[src/rtl/sram_arbiter.sv]
// Two-master arbiter in front of a single-port SRAM: zero-latency grant,
// round-robin on ties, bounded exclusive lock for read-modify-write sequences.
module sram_arbiter #(
    parameter int unsigned LEN_ADDR = 64,
    parameter int unsigned LEN_DATA = 64,
    parameter int unsigned MAX_LOCK = 8
) (
    input  logic                  clk,
    input  logic                  rst,

    input  logic                  m0_req,
    input  logic                  m0_lock,
    input  logic [LEN_ADDR-1:0]   m0_addra,
    input  logic [LEN_DATA-1:0]   m0_dina,
    input  logic [LEN_DATA/8-1:0] m0_wea,
    output logic                  m0_gnt,
    output logic                  m0_rvalid,
    output logic [LEN_DATA-1:0]   m0_douta,

    input  logic                  m1_req,
    input  logic                  m1_lock,
    input  logic [LEN_ADDR-1:0]   m1_addra,
    input  logic [LEN_DATA-1:0]   m1_dina,
    input  logic [LEN_DATA/8-1:0] m1_wea,
    output logic                  m1_gnt,
    output logic                  m1_rvalid,
    output logic [LEN_DATA-1:0]   m1_douta,

    output logic                  s_ena,
    output logic [LEN_ADDR-1:0]   s_addra,
    output logic [LEN_DATA-1:0]   s_dina,
    output logic [LEN_DATA/8-1:0] s_wea,
    input  logic [LEN_DATA-1:0]   s_douta
);

    localparam int unsigned CNT_W = $clog2(MAX_LOCK + 1);

    typedef enum logic {
        IDLE   = 1'b0,
        LOCKED = 1'b1
    } mode_e;

    mode_e             mode_q, mode_d;
    logic              owner_q, owner_d;
    logic              last_gnt_q, last_gnt_d;
    logic [CNT_W-1:0]  lock_cnt_q, lock_cnt_d;
    logic              resp_valid_q, resp_valid_d;
    logic              resp_id_q, resp_id_d;

    logic              gnt0, gnt1;
    logic              any_gnt;
    logic              win_lock;
    logic              owner_lock;

    // Grants are forced low while reset is held, independent of register state.
    always_comb begin
        gnt0 = 1'b0;
        gnt1 = 1'b0;
        if (rst) begin
            if (mode_q == LOCKED) begin
                gnt0 = m0_req && !owner_q;
                gnt1 = m1_req && owner_q;
            end else if (m0_req && m1_req) begin
                gnt0 = last_gnt_q;
                gnt1 = !last_gnt_q;
            end else begin
                gnt0 = m0_req;
                gnt1 = m1_req;
            end
        end
    end

    assign any_gnt    = gnt0 | gnt1;
    assign win_lock   = gnt1 ? m1_lock : m0_lock;
    assign owner_lock = owner_q ? m1_lock : m0_lock;

    always_comb begin
        s_ena   = any_gnt;
        s_addra = '0;
        s_dina  = '0;
        s_wea   = '0;
        if (gnt1) begin
            s_addra = m1_addra;
            s_dina  = m1_dina;
            s_wea   = m1_wea;
        end else if (gnt0) begin
            s_addra = m0_addra;
            s_dina  = m0_dina;
            s_wea   = m0_wea;
        end
    end

    assign m0_gnt    = gnt0;
    assign m1_gnt    = gnt1;
    assign m0_rvalid = resp_valid_q && !resp_id_q;
    assign m1_rvalid = resp_valid_q && resp_id_q;
    assign m0_douta  = s_douta;
    assign m1_douta  = s_douta;

    // lock_cnt counts cycles already owned; release fires on the cycle that
    // would make it reach MAX_LOCK, so the owner gets exactly MAX_LOCK grants.
    always_comb begin
        mode_d       = mode_q;
        owner_d      = owner_q;
        last_gnt_d   = last_gnt_q;
        lock_cnt_d   = lock_cnt_q;
        resp_valid_d = any_gnt;
        resp_id_d    = any_gnt ? gnt1 : resp_id_q;

        case (mode_q)
            IDLE: begin
                if (any_gnt) begin
                    last_gnt_d = gnt1;
                    if (win_lock && (MAX_LOCK > 1)) begin
                        mode_d     = LOCKED;
                        owner_d    = gnt1;
                        lock_cnt_d = CNT_W'(1);
                    end
                end
            end
            LOCKED: begin
                if (!owner_lock || (lock_cnt_q == CNT_W'(MAX_LOCK - 1))) begin
                    mode_d     = IDLE;
                    last_gnt_d = owner_q;
                    lock_cnt_d = '0;
                end else begin
                    lock_cnt_d = lock_cnt_q + CNT_W'(1);
                end
            end
            default: begin
                mode_d     = IDLE;
                lock_cnt_d = '0;
            end
        endcase
    end

    always_ff @(posedge clk or negedge rst) begin
        if (!rst) begin
            mode_q       <= IDLE;
            owner_q      <= 1'b0;
            last_gnt_q   <= 1'b1;
            lock_cnt_q   <= '0;
            resp_valid_q <= 1'b0;
            resp_id_q    <= 1'b0;
        end else begin
            mode_q       <= mode_d;
            owner_q      <= owner_d;
            last_gnt_q   <= last_gnt_d;
            lock_cnt_q   <= lock_cnt_d;
            resp_valid_q <= resp_valid_d;
            resp_id_q    <= resp_id_d;
        end
    end

endmodule
[config.mk]
export PLATFORM = asap7
export DESIGN_NAME = sram_arbiter
export DESIGN_NICKNAME = d
export VERILOG_FILES = /design/src/rtl/sram_arbiter.sv
export SDC_FILE = /design/constraint.sdc
export NUM_CORES = 1
export LEC_CHECK = 0
export BUFFER_PORTS_ARGS = -buffer_cell BUFx2_ASAP7_75t_R
export CAP_MARGIN = 25
export CORE_AREA = 1 1 19.9 20.1
export CORNER = TC
export CTS_BUF_LIST = BUFx16f_ASAP7_75t_R
export DETAILED_ROUTE_END_ITERATION = 10
export DIE_AREA = 0 0 20.9 21.1
export PLACE_DENSITY = 0.37
export SYNTH_ARGS = -nofsm -noshare
export SYNTH_HDL_FRONTEND = slang
export SYNTH_SLANG_ARGS = --single-unit
[constraint.sdc]
# times in ps, capacitances in fF
create_clock -name clk -period 260 [get_ports clk]
set_input_delay 13 -clock clk [delete_from_list [all_inputs] [get_ports clk]]
set_output_delay 13 -clock clk [all_outputs]
set_load 0.5 [all_outputs]
==> results.md, run 1 <==
- The run finished, with violations left.
- The final reports fail on setup timing.
- The wire length of the first global-routing pass is 3.53 mm.
- Dividing the detail-routed wire length by the instance count gives 3.22 microns.
- For this block, the routed nets add up to 2.66 mm of wire.
- The number of hold violations in the final report is 0.
- For this run, the number of Yosys warnings is 1.
- The floorplan step defined a die boundary enclosing 441 sq um.
- The placed instances occupy a cell area of 62.4 sq um.
- In this run the worst path has a maximum fanout of 8.
- For this configuration, the core starts out at a cell density of 10.3%.
- The mean number of vias per cell is 7.23.
- The fmax is 3400 MHz.
- In this run, the number of DRC markers left after iteration 0 of detailed routing was 113.
- Before CTS, the worst setup slack after placement is -16.6 ps.
- At the end of routability-driven placement, the weighted congestion stood at 0.557.
- The final net count is 1,029.
- Entering global routing, the biggest net connects 35 pins.
- The delay of the slowest cell on the worst path is 66 ps.
- The worst slew margin relative to its limit is 83.8%.
- The number of H-tree levels is 1.
- On the critical path, the stage with the largest delay is an instance of DFFASRHQNx1.
- The width of the die is 20.9 microns.
- On the final layout, the worst hold slack is 8.56 ps.
- Synthesis produced a netlist whose cell count is 368.
- The core region is 356 sq um.
- The worst setup path is launched from a flip-flop.
- Including well taps, the total number of placed cells is 794.
- The final clock period utilization by the worst path is 113%.
- The critical path contains buffers and inverters numbering 4 combined.
- The flip-flop and latch count after synthesis is 9.
- Setup violations remaining at the end of the flow were counted as 144.
- Across the VDD grid, the largest voltage drop is 3.33 mV.
- The count of filler cells inserted in the layout is 1,521.
- The most common cell after layout, fill and taps aside is BUFx2.
- The row count is 70.
- The clock transition at the registers of the reported paths is 8 ps.
- The most numerous cell type found on the critical path is BUFx4f.
- In this run the power density over the cells is 12,600 mW/mm^2.
- The TritonCTS buffer count is 3.
- The max-slew violation count is 0.
- The first TritonRoute pass finished after 4 iterations.
- The class of the tightest hold or removal check is primary input to async pin.
- The detail route stage leaves a number of antenna-violating nets equal to 0.
- Clock skew on the completed layout was measured at 1.11 ps.
- Cells with a size suffix above 1 make up 72.3% of the layout.
- Counting I/O delays and the setup requirement, the final critical path takes 294 ps.
- After layout, the design draws a total of 0.000889 W.
- The number of antenna diodes is 0.
- In this run, distinct cell masters in the synthesized netlist total 24.
- The finished cells cover 70.8 sq um.
- Once detailed placement completed, the half-perimeter wirelength came to 2.09 mm.
- TritonCTS built the clock tree.
- Buffers placed on the I/O ports in this run total 418.
- The total number of vias is 5,969.
- The pin slew with the least headroom to its limit is 52.0 ps.
- The tool flagged a number of max-cap violations equal to 0.
- The post-synthesis average cell area is 0.0998 sq um.
- In the layout the commonest cells are 345 x BUFx2, 138 x AO32x1, 89 x BUFx3.
- The insertion delay of the later-clocked pin in the worst-skew pair is 35 ps.
- The area overhead of the layout relative to synthesis is 92.7%.
- The clock tree root buffer cell is BUFx16f.
- The number of global-route vias before repair was 5,483.
- For the worst setup path, the data required time is 247 ps.
- The die span in y is 21.1 microns.
- The count of boundary I/O pins is 611.
- The part of the Yosys area used for sequential elements is 9.29%.
- The type of the setup path with the least slack is flip-flop to primary output.
- After synthesis the cells add up to 36.7 sq um.
- The post-route DRC violation count is 0.
- The kind of end point of the critical path is a primary output.
- The global routing usage summed across all routing layers is 6.53%.
- The signal on the critical path passes through AND2x2 > AOI221x1 > BUFx6f > BUFx4f > BUFx4f > AO32x1 > BUFx2.
- For this run the aggregate overflow at the end of global routing stands at 0.
- Data arrives at the worst endpoint at 281 ps.
- In this run the deepest clock path goes through 2 buffers.
- The post-layout instance count excluding filler cells is 826.
- The cell leakage power is 73.4 nW.
- Setup repair after global routing could not meet its margin everywhere.
- The final worst setup slack is -34.4 ps.
- On the critical path the largest part of the delay comes from buffers and inverters.
- The clock drives 9 sinks.
kinds of logic (layout without fill, tap and decap cells):
logic type,after synthesis,after routing,synth area share [%]
other cells,1,9,0.119
flops,9,9,9.29
compound gates,152,153,48.7
buf+inv,184,493,36.6
simple gates,22,22,5.28
state kept, by name, indices dropped and copies added, names as in the netlist:
signal        count
lock_cnt_q        4
last_gnt_q        1
mode_q            1
owner_q           1
resp_id_q         1
resp_valid_q      1
what timing repair did:
action                                  4_1_cts  5_1_grt
setup buffers                                 9        1
pin swaps                                    15       10
endpoints found under the hold margin         4        0
hold buffers                                  2        0
endpoints found under the setup margin      145      146
resized for setup                            97       51
gates cloned                                 13        3
through the flow:
| stage | setup TNS (ps) | util [%] |
|---|---|---|
| 6_report | -4136 | 19.9 |
| 5_1_grt | -5382 | 19.9 |
| 4_1_cts | -3703 | 19.4 |
| 3_5_place_dp | -544 | 17.5 |
| 3_3_place_gp | -250 | 17.5 |
| 2_1_floorplan | 0 | - |
cell usage after synthesis, drive strengths merged:
library cell / instances / area share (%)
AOI221: 1 / 0.56
AOI21: 2 / 0.63
AND3: 3 / 0.71
DFFASRHQN: 9 / 9.3
AO221: 2 / 0.83
NAND2: 4 / 0.95
OR3: 1 / 0.24
INV: 10 / 1.2
AOI211: 2 / 0.95
AND2: 7 / 1.7
NOR2: 6 / 1.4
BUF: 174 / 35
AO21: 3 / 0.71
OR4: 1 / 0.28
TIEHI: 1 / 0.12
OA21: 2 / 0.56
OAI21: 1 / 0.32
AO32: 139 / 44
final cells by class:
class	count	area, sq um	share of cell area (%)
Timing Repair Buffer	479	41.4	58.5
Inverter	10	0.467	0.659
Tie cell	9	0.394	0.556
Multi-Input combinational cell	175	20.0	28.3
Clock buffer	3	0.962	1.36
Sequential cell	9	3.41	4.82
Clock inverter	1	0.0437	0.0618
Tap cell	140	4.08	5.77
worst register-to-register path, stage delays in order, from the launching register on:
cell and delay (ps):
DFFASRHQNx1 66, AND2x2 27, AOI221x1 18, BUFx6f 29, BUFx12f 22, BUFx6f 18
AO32x1 39, NOR2x1 19, AO221x2 33
layer usage:
metal / wire (microns) / vias up / track usage [%]
M3: 976 / 620 / 10.5
M1: - / 1991 / -
M6: 67 / 10 / 1.78
M5: 295 / 95 / 4.09
M2: 927 / 2917 / 13.4
M7: 0 / - / 0
M4: 391 / 336 / 3.69
final timing paths:
| check | start | to | slack (ps) | depth (start not counted) |
|---|---|---|---|---|
| min reg2reg | lock_cnt_q[3]$_DFFE_PN0P_ | lock_cnt_q[3]$_DFFE_PN0P_ | 69 | 2 |
| min | rst | owner_q$_DFFE_PN0P_ | 9 | 3 |
| max in group asynchronous | rst | last_gnt_q$_DFFE_PN1P_ | 227 | 3 |
| max | mode_q$_DFF_PN0_ | s_dina[9] | -34 | 7 |
| max reg2reg | mode_q$_DFF_PN0_ | lock_cnt_q[1]$_DFFE_PN0P_ | -29 | 8 |
| min in group clk | m1_lock | owner_q$_DFFE_PN0P_ | 15 | 2 |
where the power goes:
part | total, W | leakage (nW) | internal, W | switching (W)
logic | 0.000710 | 70.3 | 0.000425 | 0.000285
registers | 0.0000768 | 1.47 | 0.0000596 | 0.0000172
clock network | 0.000103 | 1.56 | 0.0000802 | 0.0000223
Power figures use the tool's default switching activity.
==> run 2: changes to the inputs <==
- PLACE_DENSITY: 0.37 -> 0.38
- clock period: 260 -> 240 ps (I/O delays scaled with it)
==> results.md, run 2 (synthesis results as in run 1) <==
- The first-iteration detailed-routing DRC count is 196 (+73%).
- The routed length on M2 came to 824 microns (-11%).
- The largest buffer count on any clock path was 2 (unchanged).
- The register bank with the most flops is lock_cnt_q.
- The max-slew violation count was 0 (unchanged).
- The power density over the cells is 13,600 mW/mm^2 (+7.9%).
- The number of hold violations in the final report is 0 (unchanged).
- The die area was 441 sq um (unchanged).
- The worst ir drop on vdd came to 4.96 mV (+49%).
- The post-layout instance count excluding filler cells is 813 (-1.6%).
- The number of global-route vias before repair is 5,509 (+0.47%).
- Setup repair after global routing could not meet its margin everywhere.
- The tree is rooted in a BUFx16f.
- The final worst clock skew came to 0.942 ps (-0.171 ps).
- The detailed-routing iteration count for the pre-antenna-repair pass came to 4 (unchanged).
- STA classifies the critical path startpoint as a flip-flop.
- The die span in y is 21.1 microns (unchanged).
- The number of buffers inserted by port buffering came to 418 (unchanged).
- The overall routed net length came to 2.55 mm (-4.3%).
- The proportion of layout cells with a drive suffix above 1 is 72.1% (-0.24 points).
- The number of setup violations in the final report was 147 (+2.1%).
- The final worst setup slack is -56.6 ps (-22.3 ps).
- The max-capacitance violation count came to 0 (unchanged).
- STA classifies the critical path endpoint as a primary output.
- The total number of vias is 5,787 (-3.0%).
- The delay of the slowest cell on the worst path is 72 ps (+6 ps).
- The required time of the worst setup path is 228 ps (-19 ps).
- The maximum number of pins on one net before global-route repair is 45 (+29%).
- In this run the worst hold path is classified as primary input to async pin.
- The length of routed M4 wiring is 408 microns (+4.3%).
- The wire length of the first global-routing pass was 3.47 mm (-1.9%).
- The final critical delay including setup and external delays is 297 ps.
- The number of clock sinks is 9 (unchanged).
- The overflow left after global routing is 0 (unchanged).
- The area inside the core boundary is 356 sq um (unchanged).
- The final reports fail on setup timing.
- The pin slew with the least headroom to its limit is 81.6 ps (+29.7 ps).
- The slowest stage of the critical path is the DFFASRHQNx1 cell.
- The number of antenna diodes is 0 (unchanged).
- The post-detailed-route count of antenna-violating nets is 0 (unchanged).
- The half-perimeter wire length of the detailed placement result is 2.07 mm (-0.95%).
- The count of boundary I/O pins is 611 (unchanged).
- The mean number of vias per cell came to 7.12 (-1.5%).
- The cell count after placement was 788 (-0.76%).
- The row count is 70 (unchanged).
- The clock transition at the registers of the reported paths is 8 ps (about the same).
- The area of all placed cells without fillers is 69.2 sq um (-2.3%).
- The insertion delay of the later-clocked pin in the worst-skew pair came to 34 ps (about the same).
- The width of the die is 20.9 microns (unchanged).
- The arrival time at the worst endpoint came to 285 ps (+3 ps).
- The top fanout value on the critical path is 15 (+7).
- Traced cell by cell, the critical path runs through INVx3 > OR3x2 > BUFx6f > BUFx12f > AO32x1 > BUFx2.
- The cell leakage power is 70.5 nW (-3.9%).
- The TritonCTS buffer count is 3 (unchanged).
- Timing would allow up to 3370 MHz.
- The initial core utilization is 10.3% (unchanged).
- The type of the setup path with the least slack is flip-flop to primary output.
- The worst slew margin relative to its limit is 74.5% (-9.3 points).
- The total power is 0.000937 W (+5.4%).
- The final net count is 1,016 (-1.3%).
- The most common cell after layout, fill and taps aside is BUFx2.
- The number of H-tree levels is 1 (unchanged).
- The post-detailed-route wirelength per cell is 3.13 microns (-2.8%).
- The number of flip-flops in the largest register is 4 (unchanged).
- The global routing usage summed across all routing layers was 6.36% (-0.17 points).
- The flow ran to the end, but the final reports show violations.
- The area growth from synthesis to layout is 88.3%.
- TritonCTS built the clock tree.
- The placed instance area is 62.2 sq um (-0.44%).
- The final clock period utilization by the worst path is 124%.
- The weighted congestion at the end of routability-driven global placement is 0.567 (+1.8%).
- The amount of wire on M3 after detailed routing is 956 microns (-2.0%).
- The post-route DRC violation count came to 0 (unchanged).
- In the layout the commonest cells are 359 x BUFx2, 138 x AO32x1, 71 x BUFx3.
[run 2: cell count changes in the layout (fill, tap and decap cells not counted), moves of 3 or more]
| cell | previous run | this run |
|---|---|---|
| BUFx3 | 89 | 71 |
| BUFx2 | 345 | 359 |
| BUFx4f | 4 | 0 |
| BUFx6f | 22 | 19 |
[run 2: through the flow]
step | util, % | setup WS [ps] | setup TNS (ps) | hold slack (ps)
after floorplan | - | -8.43 | -22.3 | -14.7
after global placement | 17.5 | -34.2 | -2925 | 24.0
after detailed placement | 17.5 | -34.9 | -3293 | 24.0
after CTS | 18.9 | -55.8 | -7021 | 9.34
after global routing | 19.4 | -65.6 | -8399 | 10.4
final | 19.4 | -56.6 | -7043 | 9.40
[run 2: final timing paths]
check                                       endpoint                       from  slack [ps]  cells past startpoint
max                                       s_dina[33]           mode_q$_DFF_PN0_         -57                      6
min                              owner_q$_DFFE_PN0P_                        rst           9                      3
max reg2reg                lock_cnt_q[1]$_DFFE_PN0P_           mode_q$_DFF_PN0_         -41                      7
min reg2reg                lock_cnt_q[3]$_DFFE_PN0P_  lock_cnt_q[3]$_DFFE_PN0P_          67                      2
max in group asynchronous     last_gnt_q$_DFFE_PN1P_                        rst         201                      3
min in group clk                 owner_q$_DFFE_PN0P_                    m1_lock          13                      2
[run 2: area by class of cell]
cell class	instances	area, sq um
fillers	1550	287
well taps	140	4.08
flip-flops and latches	9	3.41
inverters	10	0.496
clock buffers	3	0.962
repair buffers	467	39.8
clock inverters	1	0.0437
tie cells	9	0.394
multi-input cells	174	20.0
[run 2: layer usage]
metal  share of wire (%)  GRT usage (%)
M7                     0              0
M6                   2.9           1.98
M5                    11           3.82
M4                    16           3.85
M3                    38           10.4
M2                    32           12.6
[run 2: power by group]
part           total [W]  internal (W)  switching, W
Combinational   0.000744      0.000446      0.000299
Clock           0.000110     0.0000869     0.0000233
Sequential     0.0000830     0.0000645     0.0000185
[run 2: timing repair]
action,in CTS,in global routing
pin swaps,8,11
hold buffers,1,0
cloned,9,3
endpoints found under the hold margin,9,0
setup endpoints to repair,145,148
setup buffers,7,3
gates resized for setup,64,54
[run 2: critical path, delay by kind of cell (launching register included)]
kind	cells	cell delay, ps
buf+inv	4	88
simple gates	1	42
flops	1	72
compound gates	1	37
==> run 3: changes to the inputs <==
- CTS_BUF_LIST: BUFx16f_ASAP7_75t_R -> default
==> results.md, run 3 (synthesis results as in run 1) <==
- The run finished, with violations left.
- The checks that failed: setup timing.
- The detailed-routing iteration count for the pre-antenna-repair pass was 4 (unchanged).
- The worst ir drop on vdd was 2.67 mV (-46%).
- The final worst clock skew came to 1.53 ps (+0.585 ps).
- The arrival time at the worst endpoint is 300 ps (+15 ps).
- The maximum number of pins on one net before global-route repair is 45 (unchanged).
- The proportion of layout cells with a drive suffix above 1 is 72.3% (+0.23 points).
- The number of H-tree levels is 1 (unchanged).
- The overall routed net length is 2.56 mm (+0.43%).
- The clock transition at the registers of the reported paths is 14 ps (+7 ps).
- The initial core utilization is 10.3% (unchanged).
- The max-slew violation count is 0 (unchanged).
- lock_cnt_q holds more flip-flops than any other register.
- The area used by multi-input combinational logic is 20.0 sq um (unchanged).
- The area overhead of the layout relative to synthesis is 87.7%.
- The global routing usage summed across all routing layers is 6.37% (+0.0093 points).
- The capturing point of the worst reg2reg path is lock_cnt_q[1]$_DFFE_PN0P_.
- The global routing usage on M2 was 12.6% (+0.040 points).
- The buffers plus inverters on the worst setup path is 4 (unchanged).
- The critical path goes through INVx3 > OR3x2 > BUFx6f > BUFx12f > AO32x1 > BUFx2.
- The final net count was 1,018 (+0.20%).
- The final clock period utilization by the worst path is 130% (+6.4 points).
- The overflow left after global routing is 0 (unchanged).
- The post-layout instance count excluding filler cells is 815 (+0.25%).
- The worst slew margin relative to its limit is 74.2% (-0.32 points).
- The number of hold violations in the final report is 0 (unchanged).
- The number of antenna diodes is 0 (unchanged).
- The post-route DRC violation count was 0 (unchanged).
- The length of routed M4 wiring is 403 microns (-1.2%).
- STA classifies the critical path startpoint as a flip-flop.
- The register-to-register setup slack is -43 ps (-2 ps).
- The path depth of the worst reg2reg path was 7 (unchanged).
- The setup TNS is -9236 ps (-2193 ps).
- The TritonCTS buffer count is 3 (unchanged).
- The wire length of the first global-routing pass is 3.47 mm (+0.14%).
- The half-perimeter wire length of the detailed placement result is 2.07 mm (unchanged).
- The busiest layer in global routing is M2.
- The count of boundary I/O pins came to 611 (unchanged).
- The width of the die is 20.9 microns (unchanged).
- The weighted congestion at the end of routability-driven global placement is 0.567 (unchanged).
- The clock tree from TritonCTS is done.
- In this run the critical register-to-register path is launched from mode_q$_DFF_PN0_.
- The tree is rooted in a BUFx4.
- The type of the setup path with the least slack is flip-flop to primary output.
- The fmax is 3200 MHz (-4.9%).
- Setup repair after global routing could not meet its margin everywhere.
- The cell count after placement is 788 (unchanged).
- The global-route M4 utilization is 3.83% (-0.018 points).
- The number of clock sinks is 9 (unchanged).
- For this design, the slowest cell found on the critical path is DFFASRHQNx1.
- The power density over the cells is 12,800 mW/mm^2 (-5.9%).
- The kind of end point of the critical path is a primary output.
- The required time of the worst setup path was 228 ps (about the same).
- The class of the tightest hold or removal check is primary input to async pin.
- In the layout the commonest cells are 351 x BUFx2, 138 x AO32x1, 82 x BUFx3.
- The die area is 441 sq um (unchanged).
- The row count is 70 (unchanged).
- The amount of wire on M3 after detailed routing is 958 microns (+0.21%).
- The delay of the slowest cell on the worst path came to 75 ps (+3 ps).
- The pin slew with the least headroom to its limit was 82.7 ps (+1.01 ps).
- The post-detailed-route wirelength per cell came to 3.14 microns (+0.19%).
- The library cell used most frequently in the layout, excluding fill and tap cells, is BUFx2.
- The final critical delay including setup and external delays came to 312 ps (+15.4 ps).
- The cell leakage power is 70.3 nW (-0.25%).
- The top fanout value on the critical path came to 15 (unchanged).
- The first element of the critical path is mode_q$_DFF_PN0_.
- The total number of vias is 5,805 (+0.31%).
- The area inside the core boundary was 356 sq um (unchanged).
- The number of flip-flops in the largest register is 4 (unchanged).
- The placed instance area came to 62.2 sq um (unchanged).
- The first-iteration detailed-routing DRC count is 179 (-8.7%).
- The final worst setup slack is -72.1 ps (-15.4 ps).
- The register area is 3.41 sq um (unchanged).
- The number of global-route vias before repair is 5,524 (+0.27%).
- The max-capacitance violation count is 0 (unchanged).
- Broken down by cell family, the worst path's largest delay share belongs to buffers and inverters.
- The total power came to 0.000880 W (-6.1%).
- The routed length on M2 is 840 microns (+1.9%).
- The insertion delay of the later-clocked pin in the worst-skew pair is 47 ps (+12 ps).
- The die span in y is 21.1 microns (unchanged).
- The number of buffers inserted by port buffering is 418 (unchanged).
- The mean number of vias per cell is 7.12 (about the same).
- The post-detailed-route count of antenna-violating nets is 0 (unchanged).
- The number of setup violations in the final report was 147 (unchanged).
- The count of filler cells inserted in the layout was 1,565 (+0.97%).
- The area of all placed cells without fillers is 69.0 sq um (-0.30%).
- The largest buffer count on any clock path was 2 (unchanged).
- The global-route M3 utilization is 10.4% (unchanged).
-- run 3: cell types whose count changed in the layout (fill, tap and decap cells not counted) --
cell and delta:
BUFx6f -1, BUFx2 -8, BUFx4 +3, BUFx3 +11, INVx1 -1, BUFx16f -3
BUFx12f +1
-- run 3: how the worst max path moves through the flow --
stage | depth (start not counted) | slack [ps] | end
final | 6 | -72 | s_dina[33]
after global routing | 7 | -82 | s_dina[33]
after CTS | 7 | -71 | s_addra[13]
after detailed placement | 6 | -35 | s_dina[3]
after global placement | 6 | -34 | s_dina[3]
after floorplan | 6 | -8 | lock_cnt_q[1]$_DFFE_PN0P_
-- run 3: repair_timing --
item	CTS	global route
gates cloned	9	3
pin swaps	8	16
resized for setup	64	62
hold endpoints to repair	10	0
setup buffers	7	1
endpoints found under the setup margin	145	148
hold buffers	3	0
-- run 3: per-stage QoR --
stage	util, %	hold WS, ps	setup slack [ps]
6_report	19.4	10.5	-72.1
5_1_grt	19.4	9.76	-81.8
4_1_cts	18.8	9.56	-70.7
3_5_place_dp	17.5	24.0	-34.9
3_3_place_gp	17.5	24.0	-34.2
2_1_floorplan	-	-14.7	-8.43
-- run 3: power by group --
part / switching [W] / leakage [nW] / total [W] / internal, W
Sequential: 0.0000186 / 1.47 / 0.0000827 / 0.0000641
Clock: 0.0000156 / 0.426 / 0.0000421 / 0.0000264
Combinational: 0.000302 / 68.4 / 0.000755 / 0.000453
Total: 0.000336 / 70.3 / 0.000880 / 0.000544
-- run 3: routing by layer --
| layer | part of all wire [%] | vias up |
|---|---|---|
| M1 | - | 1967 |
| M4 | 16 | 335 |
| M6 | 2.9 | 2 |
| M3 | 37 | 602 |
| M7 | 0 | - |
| M5 | 11 | 97 |
| M2 | 33 | 2802 |
-- run 3: cell type report --
class                      count  area share (%)
sequential                     9            4.95
tie                            9           0.571
multi-input combinational    174            29.0
clock buffer                   4           0.550
timing repair buffer         469            58.3
tap                          140            5.92
inverter                      10           0.719
-- run 3: worst register-to-register path, stage by stage, from the launching register on --
cell,delay (ps)
DFFASRHQNx1,75
AND2x4,27
AOI221x1,18
BUFx6f,27
BUFx3,22
AO32x1,41
NOR2x1,22
AO221x2,34
